File: src/rtl/mem_lsu.sv
// rtl/mem_lsu.sv - Load/store unit for the MEM stage on a req/gnt/rvalid bus
//
// Replaces the pass-through MEM stage. Non-memory instructions flow through
// combinationally. Loads and stores drive one bus transaction and stall the
// pipeline until it completes. Misaligned or illegal accesses never reach the bus.
//
// Ports:
//   clk, rst           clock, asynchronous active-high reset
//   valid_i .. wdata_i MEM-stage access request (load/store, size code, address, data)
//   inst_addr_i/o, rd_waddr_i/o, rd_wdata_i/o, reg_wen_i/o   writeback pass-through
//   stall_o            hold the pipeline while an access is in flight
//   misalign_o         one-cycle pulse for a misaligned access
//   access_fault_o     one-cycle pulse for an illegal code, bus error or timeout
//   bus_*              memory bus: req/gnt handshake, rvalid/rdata/err response
module mem_lsu #(
  parameter int XLEN        = 64,
  parameter int ADDR_W      = 64,
  parameter int TIMEOUT_CYC = 255
) (
  input  logic                clk,
  input  logic                rst,
  input  logic                valid_i,
  input  logic                ren_i,
  input  logic                wen_i,
  input  logic [2:0]          funct3_i,
  input  logic [ADDR_W-1:0]   addr_i,
  input  logic [XLEN-1:0]     wdata_i,
  input  logic [63:0]         inst_addr_i,
  input  logic [4:0]          rd_waddr_i,
  input  logic [XLEN-1:0]     rd_wdata_i,
  input  logic                reg_wen_i,
  output logic [63:0]         inst_addr_o,
  output logic [4:0]          rd_waddr_o,
  output logic [XLEN-1:0]     rd_wdata_o,
  output logic                reg_wen_o,
  output logic                stall_o,
  output logic                misalign_o,
  output logic                access_fault_o,
  output logic                bus_req_o,
  output logic                bus_we_o,
  output logic [ADDR_W-1:0]   bus_addr_o,
  output logic [XLEN-1:0]     bus_wdata_o,
  output logic [XLEN/8-1:0]   bus_wstrb_o,
  input  logic                bus_gnt_i,
  input  logic                bus_rvalid_i,
  input  logic [XLEN-1:0]     bus_rdata_i,
  input  logic                bus_err_i
);

  localparam int NB   = XLEN / 8;
  localparam int OFFW = $clog2(NB);
  localparam int CW   = (TIMEOUT_CYC > 0) ? $clog2(TIMEOUT_CYC + 1) : 1;

  typedef enum logic [2:0] {S_IDLE, S_REQ, S_WAIT, S_RESP, S_FAULT} state_t;

  state_t          state, state_n;
  logic [CW-1:0]   cnt;
  logic [XLEN-1:0] rdata_q;
  logic            fault_mis;   // the pending FAULT is a misalignment, not an access fault
  logic            busy;

  logic            access, illegal, misaligned, timeout_hit;
  logic [2:0]      off;
  logic [5:0]      shamt;
  logic [3:0]      size_b;
  logic [15:0]     strb_full;
  logic [XLEN-1:0] lane, load_fmt;

  assign access = valid_i & (ren_i | wen_i);
  assign off    = 3'(addr_i[OFFW-1:0]);
  assign shamt  = {off, 3'b000};
  assign size_b = 4'd1 << funct3_i[1:0];

  assign illegal = (funct3_i == 3'b111) | (ren_i & wen_i) |
                   ((XLEN == 32) && (funct3_i == 3'b011 || funct3_i == 3'b110));

  always_comb begin
    misaligned = 1'b0;
    case (funct3_i[1:0])
      2'd0:    misaligned = 1'b0;
      2'd1:    misaligned = off[0];
      2'd2:    misaligned = |off[1:0];
      default: misaligned = |off;
    endcase
  end

  // Disabled (TIMEOUT_CYC = 0) means WAIT is unbounded.
  assign timeout_hit = (TIMEOUT_CYC != 0) && (cnt == CW'(TIMEOUT_CYC - 1));

  assign strb_full = ((16'd1 << size_b) - 16'd1) << off;

  // Load formatting works on the word latched in WAIT, since rdata is only valid there.
  assign lane = rdata_q >> shamt;
  always_comb begin
    load_fmt = lane;
    case (funct3_i)
      3'b000:  load_fmt = XLEN'($signed(lane[7:0]));
      3'b001:  load_fmt = XLEN'($signed(lane[15:0]));
      3'b010:  load_fmt = XLEN'($signed(lane[31:0]));
      3'b100:  load_fmt = XLEN'(lane[7:0]);
      3'b101:  load_fmt = XLEN'(lane[15:0]);
      3'b110:  load_fmt = XLEN'(lane[31:0]);
      default: load_fmt = lane;
    endcase
  end

  always_ff @(posedge clk or posedge rst) begin
    if (rst) begin
      state     <= S_IDLE;
      cnt       <= '0;
      rdata_q   <= '0;
      fault_mis <= 1'b0;
    end else begin
      state <= state_n;
      if (state == S_WAIT) cnt <= cnt + CW'(1);
      else                 cnt <= '0;
      if (state == S_WAIT && bus_rvalid_i) rdata_q <= bus_rdata_i;
      // Only IDLE can route a misalignment to FAULT; later faults see it cleared.
      if (state == S_IDLE) fault_mis <= misaligned & ~illegal;
    end
  end

  always_comb begin
    state_n        = state;
    busy           = 1'b0;
    bus_req_o      = 1'b0;
    misalign_o     = 1'b0;
    access_fault_o = 1'b0;
    reg_wen_o      = reg_wen_i;
    rd_wdata_o     = rd_wdata_i;
    case (state)
      S_IDLE: begin
        if (access) begin
          busy    = 1'b1;
          state_n = (illegal | misaligned) ? S_FAULT : S_REQ;
        end
      end
      S_REQ: begin
        busy      = 1'b1;
        bus_req_o = 1'b1;
        if (bus_gnt_i) state_n = S_WAIT;
      end
      S_WAIT: begin
        busy = 1'b1;
        if (bus_rvalid_i)     state_n = bus_err_i ? S_FAULT : S_RESP;
        else if (timeout_hit) state_n = S_FAULT;
      end
      S_RESP: begin
        if (ren_i) rd_wdata_o = load_fmt;
        state_n = S_IDLE;
      end
      S_FAULT: begin
        misalign_o     = fault_mis;
        access_fault_o = ~fault_mis;
        reg_wen_o      = 1'b0;
        state_n        = S_IDLE;
      end
      default: state_n = S_IDLE;
    endcase
  end

  // Reset forces stall low even while upstream still presents an access.
  assign stall_o = busy & ~rst;

  // Bus payload is only driven while requesting so the bus idles at zero.
  assign bus_we_o    = bus_req_o & wen_i;
  assign bus_addr_o  = bus_req_o ? {addr_i[ADDR_W-1:OFFW], {OFFW{1'b0}}} : '0;
  assign bus_wdata_o = bus_req_o ? (wdata_i << shamt) : '0;
  assign bus_wstrb_o = bus_req_o ? strb_full[NB-1:0] : '0;

  assign inst_addr_o = inst_addr_i;
  assign rd_waddr_o  = rd_waddr_i;

endmodule

File: config.mk
export PLATFORM = asap7
export DESIGN_NAME = mem_lsu
export DESIGN_NICKNAME = d
export VERILOG_FILES = /design/src/rtl/mem_lsu.sv
export SDC_FILE = /design/constraint.sdc
export NUM_CORES = 1
export LEC_CHECK = 0
export ABC_CLOCK_PERIOD_IN_PS = 820
export BUFFER_PORTS_ARGS = -buffer_cell BUFx2_ASAP7_75t_R
export CAP_MARGIN = 20
export CORE_UTILIZATION = 30
export CORNER = BC
export CTS_CLUSTER_SIZE = 30
export DETAILED_ROUTE_END_ITERATION = 6
export HOLD_SLACK_MARGIN = 3.0
export PLACE_DENSITY = 0.54
export SLEW_MARGIN = 10
export SYNTH_ARGS = -nofsm -noshare
export SYNTH_HDL_FRONTEND = slang
export SYNTH_SLANG_ARGS = --single-unit
export TNS_END_PERCENT = 20
File: constraint.sdc
# times in ps, capacitances in fF
create_clock -name clk -period 820 [get_ports clk]
set_input_delay 82 -clock clk [delete_from_list [all_inputs] [get_ports clk]]
set_output_delay 82 -clock clk [all_outputs]
set_load 1 [all_outputs]
==> impl_metrics.toml, run 1 <==
[power_and_ir_drop]
p_int_uw = 671
power_density_mw_per_mm2 = 6470
p_switching_uw = 444
pwr-share-seq_pct = 27.9
comb_power_share_pct = 60.7
p_leak_nw = 102
swShare_pct = 39.8
clkPwrFrac_pct = 11.4
peakVddDrop_v = 0.00201

[logic_synthesis]
async_reset_ff_share_pct = 100
synth_area_um2 = 141
synthCells = 1274
synth_ff_type = "DFFASRHQNx1"
avgSynthCellArea_um2 = 0.111
yosysSeqAreaShare_pct = 20.4
yosys_register_bits = 76
yosys_warnings = 1
ys_types = 41

[timing]
max-slew-margin-rel_pct = 16.3
maxSlewViolCount = 0
worst_slew_pin_slew_ps = 268
setup_viol = 0
finalCritPeriodShare_pct = 68.3
holdWs_ps = 40.2
max_freq_mhz = 1780
hold_viol_final = 0
fin_skew_ps = 2.87
finalCriticalPeriod_ps = 560
tns_ps = 0
rsz0062_at_grt = "no"

[finish]
fill_cells = 2464
drive_above_1_share_pct = 60.0
final_common_cell = "BUFx2"
final_cells = 1816
final_cell_mix = "BUFx2 (470), AND2x2 (230), AO21x1 (140)"
nets = 1988
area_growth_pct = 22.2
postLayoutCellArea_um2 = 172
n_antenna_cell = 0

[drt]
drt.antenna.violating_nets = 0
drt-pass1-iter-count = 4
wl_mm = 5.33
wl_per_cell_um = 2.94
vias_per_cell = 7.53
vias = 13700
first_iter_violations = 361
drc_errors = 0

[placement]
hpwl_mm = 4.21
io_buffer_count = 470
place.gp.congestion = 0.598
place_area_um2 = 170
placed_cells = 1800

[setup_path]
cp-end-kind = "output pin"
worstSetupPathType = "in2out"
crit_path_start_kind = "input port"
arrival_ps = 478
required_ps = 738
path_max_fanout = 62

[clocking]
cts_sinks = 76
cts.path.max_buffers = 2
root_buffer = "BUFx8"
cts_hold_buffers = 0
cts_tree = "done"
htree_levels = 3
path_clk_slew_ps = 14
clk_latency_ps = 42
cts_buffers = 9
cts_resized = 0
cts_setup_buffers = 0

[floorplanning]
die_w_um = 23.7
core.rowCount = 80
die_h_um = 23.7
core_um2 = 468
dieArea_um2 = 561
initial_utilization_pct = 30.2
io_pins = 612

[global_routing]
grt_remaining_overflow = 0
grt_max_degree = 105
grt_pass1_vias = 12200
track_usage_pct = 10.9
grt_first_pass_wirelength_mm = 7.54

[flow_run]
maxCapViolCount = 0

[run_status]
status = "finished clean"

[min_path]
min-delay-path-class = "reg2reg"
==> power by group through the flow <==
stage / Sequential (mW) / Combinational [mW] / Clock, mW
after detailed placement: 0.314 / 0.675 / 0
after CTS: 0.311 / 0.677 / 0.128
after floorplan: 0.289 / 0.538 / 0
after global placement: 0.314 / 0.672 / 0
final: 0.311 / 0.677 / 0.127
after global routing: 0.315 / 0.706 / 0.132
==> per-layer routing <==
metal,part of all wire [%],routed length (µm),GRT usage (%),vias to the layer above
M1,-,-,-,5007
M4,11,586,3.91,372
M3,45,2380,20.9,1009
M5,6.8,364,4.02,56
M7,0,0,0,-
M2,37,1980,24.1,7234
M6,0.41,22,0.561,4
==> kinds of logic (layout without fill, tap and decap cells) <==
family | after synthesis | after routing | synth area share [%]
xor gates and xnor gates | 2 | 2 | 0.227
AOI/OAI and AO/OA | 473 | 473 | 37.6
buffers and inverters | 252 | 557 | 12.3
other | 2 | 79 | 0.0620
and+or+nand+nor | 469 | 469 | 29.5
DFF | 76 | 76 | 20.4
==> per-stage QoR <==
step                      worst slack [ps]  total power, mW  utilization, %
final                                  260             1.12            36.8
after global routing                   251             1.15            36.8
after CTS                              276             1.12            36.8
after detailed placement               276            0.989            36.3
after global placement                 281            0.987            36.3
after floorplan                        408            0.827               -
==> flip-flops by register name, summed over array words and instances, names as in the netlist <==
signal / cells
rdata_q: 64
cnt: 8
state: 3
fault_mis: 1
==> critical path, cell delays in order <==
cell and delay (ps):
BUFx2 58, NOR2x1 110, AO32x1 49, OA211x2 24
OR3x2 56, OA22x2 35, BUFx2 15
==> cell usage after synthesis, types with 14 or more instances <==
| cell | instances | share of area, % |
|---|---|---|
| AND2x2 | 230 | 14 |
| BUFx2 | 169 | 8.7 |
| AO21x1 | 140 | 8.7 |
| NAND2x1 | 133 | 8.2 |
| OA21x2 | 99 | 7.2 |
| DFFASRHQNx1 | 76 | 20 |
| OA211x2 | 71 | 5.9 |
| INVx1 | 59 | 1.8 |
| OA22x2 | 57 | 5.9 |
| NOR2x1 | 32 | 2.0 |
| AND3x1 | 26 | 1.6 |
| AO32x1 | 22 | 1.8 |
| OR2x2 | 22 | 1.4 |
| AOI21x1 | 21 | 1.7 |
| OAI21x1 | 18 | 1.5 |
| OAI22x1 | 15 | 1.6 |
| BUFx3 | 14 | 0.87 |
==> final cells by class <==
type	count	area (µm²)	area share, %
Clock inverter	4	0.365	0.211
Clock buffer	12	2.11	1.23
Multi-Input combinational cell	944	94.9	55.1
Tap cell	160	4.67	2.71
Sequential cell	76	28.8	16.7
Inverter	62	2.84	1.65
Tie cell	79	3.46	2.00
Timing Repair Buffer	479	35.2	20.4
==> worst paths after layout <==
| path | startpoint | to | slack [ps] | cells after the start |
|---|---|---|---|---|
| worst max-delay path | addr_i[1] | rd_wdata_o[61] | 260 | 7 |
| worst min-delay path | fault_mis$_DFFE_PP0P_ | fault_mis$_DFFE_PP0P_ | 40 | 1 |
| worst max register to register | state[1]$_DFFE_PP0P_ | rdata_q[32]$_DFFE_PP0P_ | 478 | 7 |
| worst min register to register | fault_mis$_DFFE_PP0P_ | fault_mis$_DFFE_PP0P_ | 40 | 1 |
| max in group asynchronous | rst | rdata_q[32]$_DFFE_PP0P_ | 667 | 3 |
| min in group asynchronous | rst | rdata_q[60]$_DFFE_PP0P_ | 50 | 2 |
No activity file was read; power rests on OpenSTA's default activity.
==> run 2, diff against run 1 <==
--- a/config.mk
+++ b/config.mk
@@ -5,7 +5,8 @@
 export SDC_FILE = /design/constraint.sdc
 export NUM_CORES = 1
 export LEC_CHECK = 0
-export ABC_CLOCK_PERIOD_IN_PS = 820
+export ABC_AREA = 1
+export ABC_CLOCK_PERIOD_IN_PS = 490
 export BUFFER_PORTS_ARGS = -buffer_cell BUFx2_ASAP7_75t_R
 export CAP_MARGIN = 20
 export CORE_UTILIZATION = 30
@@ -13,7 +14,7 @@
 export CTS_CLUSTER_SIZE = 30
 export DETAILED_ROUTE_END_ITERATION = 6
 export HOLD_SLACK_MARGIN = 3.0
-export PLACE_DENSITY = 0.54
+export PLACE_DENSITY = 0.55
 export SLEW_MARGIN = 10
 export SYNTH_ARGS = -nofsm -noshare
 export SYNTH_HDL_FRONTEND = slang
==> constraint.sdc (replaced) <==
# times in ps, capacitances in fF
create_clock -name clk -period 490 [get_ports clk]
set_input_delay 49 -clock clk [delete_from_list [all_inputs] [get_ports clk]]
set_output_delay 49 -clock clk [all_outputs]
set_load 1 [all_outputs]
==> run 2 against run 1 <==
  * Total power increased by 65%
  * Wire length rose by 4.1%
  * Via count up 6.2%
  * Hold slack lost 26 ps
  * Sequential power is 46% higher
  * Critical endpoint is now bus_wdata_o[63]
  * Non-clock buffer count increased by 14
  * Sequential cell count unchanged
  * Die area is 5.3% higher
  * Critical path type is now reg2out
  * Sequential share of layout area is 0.96 points lower
  * Largest power group unchanged
  * Synthesized cell count is 9.3% higher
==> impl_metrics.toml, run 2 <==
[run_status]
status = "finished clean"

[floorplanning]
dieArea_um2 = 590
die_h_um = 24.3
core_um2 = 493
io_pins = 612
core.rowCount = 82
initial_utilization_pct = 30.3
die_w_um = 24.3

[global_routing]
grt_first_pass_wirelength_mm = 7.83
track_usage_pct = 10.8
grt_pass1_vias = 12900
grt_max_degree = 109
grt_remaining_overflow = 0

[logic_synthesis]
yosys.area.top_type = "DFFASRHQNx1"
yosysSeqAreaShare_pct = 19.3
synth-simple-area-share_pct = 36.9
avgSynthCellArea_um2 = 0.107
yosys.area_share.xor_xnor_pct = 0
synthCells = 1392
synth_comb_area_leader = "simple AND/OR/NAND/NOR gates"
synth_top_area_share_pct = 19.3
synth_area_um2 = 149
async_reset_ff_share_pct = 100
yosys_register_bits = 76
synth_area_leaders = "DFFASRHQNx1 (19%), NOR2x1 (11%), AO21x1 (9.7%)"
netlist_top_cells_count = "NOR2x1 (186), AO21x1 (166), BUFx2 (160)"
synth_most_common_cell = "NOR2x1"
ys_types = 34
synth_ff_type = "DFFASRHQNx1"
yosys_warnings = 1
synth-compound-area-share_pct = 30.5
synthAdderAreaFrac_pct = 0

[timing]
hold_viol_final = 0
rsz0062_at_grt = "no"
tns_ps = 0
max_freq_mhz = 2280
setup_viol = 0
maxSlewViolCount = 0
fin_skew_ps = 3.11
worst_slew_pin_slew_ps = 314
holdWs_ps = 14.2
max-slew-margin-rel_pct = 1.88
finalCriticalPeriod_ps = 439
finalCritPeriodShare_pct = 89.5

[power_and_ir_drop]
power_density_mw_per_mm2 = 10100
peakVddDrop_v = 0.00386
p_leak_nw = 102

[min_path]
min-delay-path-class = "in2reg"
min_to = "rdata_q[45]$_DFFE_PP0P_"
min_from = "bus_rdata_i[45]"
hold_path_depth = 2

[setup_path]
critPathTopFamily = "simple AND/OR/NAND/NOR gates"
worstSetupPathType = "reg2out"
cp-end-kind = "output pin"
reg2reg_slack_ps = 230
path_max_fanout = 65
path_buf_inv = 3
crit_path_start_kind = "flop"
arrival_ps = 390
worstPathCellList = "BUFx3 -> NAND2x1 -> NOR2x1 -> INVx2 -> AO21x1 -> OAI22x1 -> BUFx2"
cpMaxStageDelayCell = "NOR2x1"
ff2ff_path_depth = 7
rr_startpoint = "state[1]$_DFFE_PP0P_"
required_ps = 441
slowest_delay_ps = 67
r2r-end = "state[0]$_DFFE_PP0P_"

[placement]
io_buffer_count = 470
placed_cells = 1937
place.gp.congestion = 0.613
hpwl_mm = 4.54

[flow_run]
maxCapViolCount = 0

[clocking]
cts_sinks = 76
htree_levels = 3
cts_tree = "done"
cts_setup_buffers = 0
cts.path.max_buffers = 2
path_clk_slew_ps = 21
clk_latency_ps = 42
cts_buffers = 9
cts_resized = 0
cts_hold_buffers = 0
root_buffer = "BUFx8"

[finish]
final_cells = 1954
largest_reg_flops = 64
final_cell_mix = "BUFx2 (469), NOR2x1 (186), AO21x1 (166)"
area_growth_pct = 22.6
nets = 2122
n_antenna_cell = 0
regMostFlops = "rdata_q"
drive_above_1_share_pct = 36.1
final_common_cell = "BUFx2"
largestRegisters = "rdata_q: 64 flops, cnt: 8 flops, state: 3 flops"

[drt]
drc_errors = 0
wl_per_cell_um = 2.84
first_iter_violations = 367
wl_mm = 5.55
vias_per_cell = 7.44
drt-pass1-iter-count = 4
vias = 14500
drt.antenna.violating_nets = 0
## run 2: changes by cell type after synthesis, sizes merged, moves of 57 or more
cell,before,now
OA22,57,0
OA211,71,14
OA21,99,33
AND3,26,144
NOR2,32,192
AND2,231,70
AOI21,21,103
## run 2: worst reg2reg max path, stage by stage, from the launching register on
cell         delay, ps
DFFASRHQNx1         44
BUFx3               42
NAND2x1             66
INVx2               30
AOI22x1             24
NAND2x1             15
AND2x2              20
AOI21x1              8
## run 2: kinds of logic (layout without fill, tap and decap cells)
| kind of cell | count (synthesis) | in the layout |
|---|---|---|
| AOI/OAI and AO/OA | 426 | 426 |
| buffers and inverters | 295 | 616 |
| DFF | 76 | 76 |
| other | 2 | 79 |
| and+or+nand+nor | 593 | 593 |
## run 2: area by class of cell
class	count	area [µm²]
fillers	2623	310
multi-input cells	1019	101
repair buffers	493	37.2
flip-flops and latches	76	28.8
inverters	107	4.90
well taps	164	4.78
tie cells	79	3.46
clock inverters	7	1.65
clock buffers	9	1.57
## run 2: where the power goes
group / leakage, nW / switching, mW / total, mW / internal, mW
logic: 91.0 / 0.663 / 1.18 / 0.519
registers: 8.51 / 0.0914 / 0.453 / 0.362
clock network: 2.08 / 0.113 / 0.210 / 0.0976
total: 102 / 0.867 / 1.85 / 0.978
## run 2: worst max-delay path by stage
stage	startpoint	cells past startpoint	to	slack [ps]
after global placement	state[1]$_DFFE_PP0P_	7	bus_wdata_o[58]	112
after global routing	state[1]$_DFFE_PP0P_	7	bus_wdata_o[63]	34
final	state[1]$_DFFE_PP0P_	7	bus_wdata_o[63]	51
after CTS	state[1]$_DFFE_PP0P_	7	bus_wdata_o[63]	62
after detailed placement	state[1]$_DFFE_PP0P_	7	bus_wdata_o[63]	110
after floorplan	addr_i[2]	8	rd_wdata_o[40]	250
## run 2: through the flow
stage	power (mW)	setup WS, ps	util, %	area (µm²)
after floorplan	1.35	250	-	153
after global placement	1.62	112	36.3	179
after detailed placement	1.63	110	36.4	179
after CTS	1.84	61.6	37.1	183
after global routing	1.91	33.8	37.1	183
final	1.85	51.5	37.1	183
## run 2: routing by layer
layer | track usage [%] | wire length (µm) | vias to the layer above
M3 | 17.6 | 2190 | 1155
M4 | 3.48 | 617 | 441
M1 | - | - | 5302
M5 | 5.75 | 532 | 24
M7 | 0 | 0 | -
M2 | 26.7 | 2210 | 7606
M6 | 0.137 | 6 | 2
==> run 3, diff against run 2 <==
--- a/config.mk
+++ b/config.mk
@@ -5,16 +5,16 @@
 export SDC_FILE = /design/constraint.sdc
 export NUM_CORES = 1
 export LEC_CHECK = 0
-export ABC_AREA = 1
 export ABC_CLOCK_PERIOD_IN_PS = 490
 export BUFFER_PORTS_ARGS = -buffer_cell BUFx2_ASAP7_75t_R
 export CAP_MARGIN = 20
+export CORE_MARGIN = 1.2
 export CORE_UTILIZATION = 30
 export CORNER = BC
 export CTS_CLUSTER_SIZE = 30
 export DETAILED_ROUTE_END_ITERATION = 6
 export HOLD_SLACK_MARGIN = 3.0
-export PLACE_DENSITY = 0.55
+export PLACE_DENSITY = 0.58
 export SLEW_MARGIN = 10
 export SYNTH_ARGS = -nofsm -noshare
 export SYNTH_HDL_FRONTEND = slang
==> run 3 against run 2 <==
  * Clock skew fell by 0.96 ps
  * Register-to-register slack worse by 100 ps
  * Maximum frequency is 4.0% higher
  * Design area fell by 5.4%
  * Combinational power fell by 5%
  * Die area down 1.8%
  * Clock-buffer cell count increased by 3
  * Worst setup slack better by 17 ps
  * Via count shrank 4.7%
  * First-iteration DRC count down 7.1%
  * Total power is 0.51% higher
  * Wire length fell by 3.7%
==> impl_metrics.toml, run 3 (synthesized netlist as in run 1, its figures left out) <==
[run_status]
status = "finished clean"

[drt]
drt-pass1-iter-count = 4
first_iter_violations = 341
vias_per_cell = 7.60
drc_errors = 0
vias = 13800
wl_mm = 5.35
wl_per_cell_um = 2.94
drt.antenna.violating_nets = 0

[global_routing]
grt_remaining_overflow = 0
grt_max_degree = 72
grt_first_pass_wirelength_mm = 7.72
grt_pass1_vias = 12300
track_usage_pct = 10.6

[timing]
fin_skew_ps = 2.15
holdWs_ps = 18.8
setup_viol = 0
rsz0062_at_grt = "no"
finalCritPeriodShare_pct = 86.1
max_freq_mhz = 2370
tns_ps = 0
finalCriticalPeriod_ps = 422
hold_viol_final = 0
max-slew-margin-rel_pct = 53.9
maxSlewViolCount = 0
worst_slew_pin_slew_ps = 148

[min_path]
min_from = "bus_rdata_i[4]"
min-delay-path-class = "in2reg"
min_to = "rdata_q[4]$_DFFE_PP0P_"
hold_path_depth = 2

[finish]
largest_reg_flops = 64
largestRegisters = "rdata_q: 64 flops, cnt: 8 flops, state: 3 flops"
final_cells = 1821
area_growth_pct = 22.6
nets = 1995
drive_above_1_share_pct = 60.1
final_cell_mix = "BUFx2 (469), AND2x2 (230), AO21x1 (140)"
regMostFlops = "rdata_q"
n_antenna_cell = 0
fill_cells = 2389
final_common_cell = "BUFx2"

[clocking]
root_buffer = "BUFx8"
cts_resized = 0
cts_setup_buffers = 0
cts_sinks = 76
cts_tree = "done"
htree_levels = 3
cts_buffers = 9
path_clk_slew_ps = 13
cts.path.max_buffers = 2
clk_latency_ps = 43
cts_hold_buffers = 0

[power_and_ir_drop]
power_density_mw_per_mm2 = 10700
power_mw = 1.85
p_leak_nw = 103
comb_power_share_pct = 60.6
peakVddDrop_v = 0.00319
p_int_mw = 1.11
swShare_pct = 40.1
clkPwrFrac_pct = 11.4
pwr-share-seq_pct = 28.1
p_switching_uw = 744

[placement]
io_buffer_count = 470
place.gp.congestion = 0.606
hpwl_mm = 4.24
placed_cells = 1805

[floorplanning]
initial_utilization_pct = 30.6
core_um2 = 461
core.rowCount = 79
die_h_um = 24.1
io_pins = 612
die_w_um = 24.1
dieArea_um2 = 580

[setup_path]
required_ps = 441
worstSetupPathType = "reg2out"
rr_startpoint = "state[2]$_DFFE_PP0P_"
path_max_fanout = 41
cp-end-kind = "output pin"
reg2reg_slack_ps = 130
r2r-end = "state[0]$_DFFE_PP0P_"
crit_path_start_kind = "flop"
arrival_ps = 373
ff2ff_path_depth = 7

[flow_run]
maxCapViolCount = 0
-- run 3: area by class of cell --
| type | count | area [µm²] | share of cell area [%] |
|---|---|---|---|
| repair buffers | 486 | 35.9 | 20.8 |
| well taps | 158 | 4.61 | 2.66 |
| clock inverters | 4 | 0.379 | 0.219 |
| flip-flops and latches | 76 | 28.8 | 16.7 |
| tie cells | 79 | 3.46 | 2.00 |
| multi-input cells | 944 | 94.9 | 54.9 |
| clock buffers | 12 | 2.06 | 1.19 |
| inverters | 62 | 2.84 | 1.64 |
-- run 3: stage by stage --
| step | worst slack, ps | utilization (%) | cell area [µm²] |
|---|---|---|---|
| finish | 68.2 | 37.5 | 173 |
| global route | 50.7 | 37.5 | 173 |
| CTS | 76.3 | 37.5 | 173 |
| global placement | 99.0 | 37.0 | 171 |
| floorplan | 144 | - | 144 |
| detailed placement | 94.4 | 37.0 | 171 |
-- run 3: routing by layer --
metal / GRT usage, % / wire, µm / share of wire [%]
M2: 23.4 / 1930 / 36
M3: 20.6 / 2440 / 46
M4: 3.57 / 583 / 11
M5: 4.10 / 357 / 6.7
M6: 0.737 / 34 / 0.64
M7: 0 / 0 / 0
-- run 3: worst max path at each step --
stage                            endpoint  slack, ps  cells past startpoint                  from
after global routing      bus_wdata_o[39]         51                      6  state[2]$_DFFE_PP0P_
after floorplan                   stall_o        144                      3                   rst
final                     bus_wdata_o[39]         68                      6  state[2]$_DFFE_PP0P_
after global placement     rd_wdata_o[61]         99                      8             addr_i[2]
after detailed placement   rd_wdata_o[61]         94                      8             addr_i[2]
after CTS                 bus_wdata_o[39]         76                      6  state[2]$_DFFE_PP0P_
-- run 3: power by group through the flow --
stage          clock network (mW)  logic, mW  registers [mW]
2_1_floorplan                   0      0.900           0.484
3_3_place_gp                    0       1.12           0.526
3_5_place_dp                    0       1.12           0.525
4_1_cts                     0.212       1.13           0.520
5_1_grt                     0.221       1.17           0.528
6_report                    0.211       1.12           0.521
-- run 3: critical path: stages, from the launching register on --
cell and delay, ps:
DFFASRHQNx1 55, INVx1 18, OR3x1 55, INVx2 64, AND2x2 59, AO32x1 37
BUFx2 15
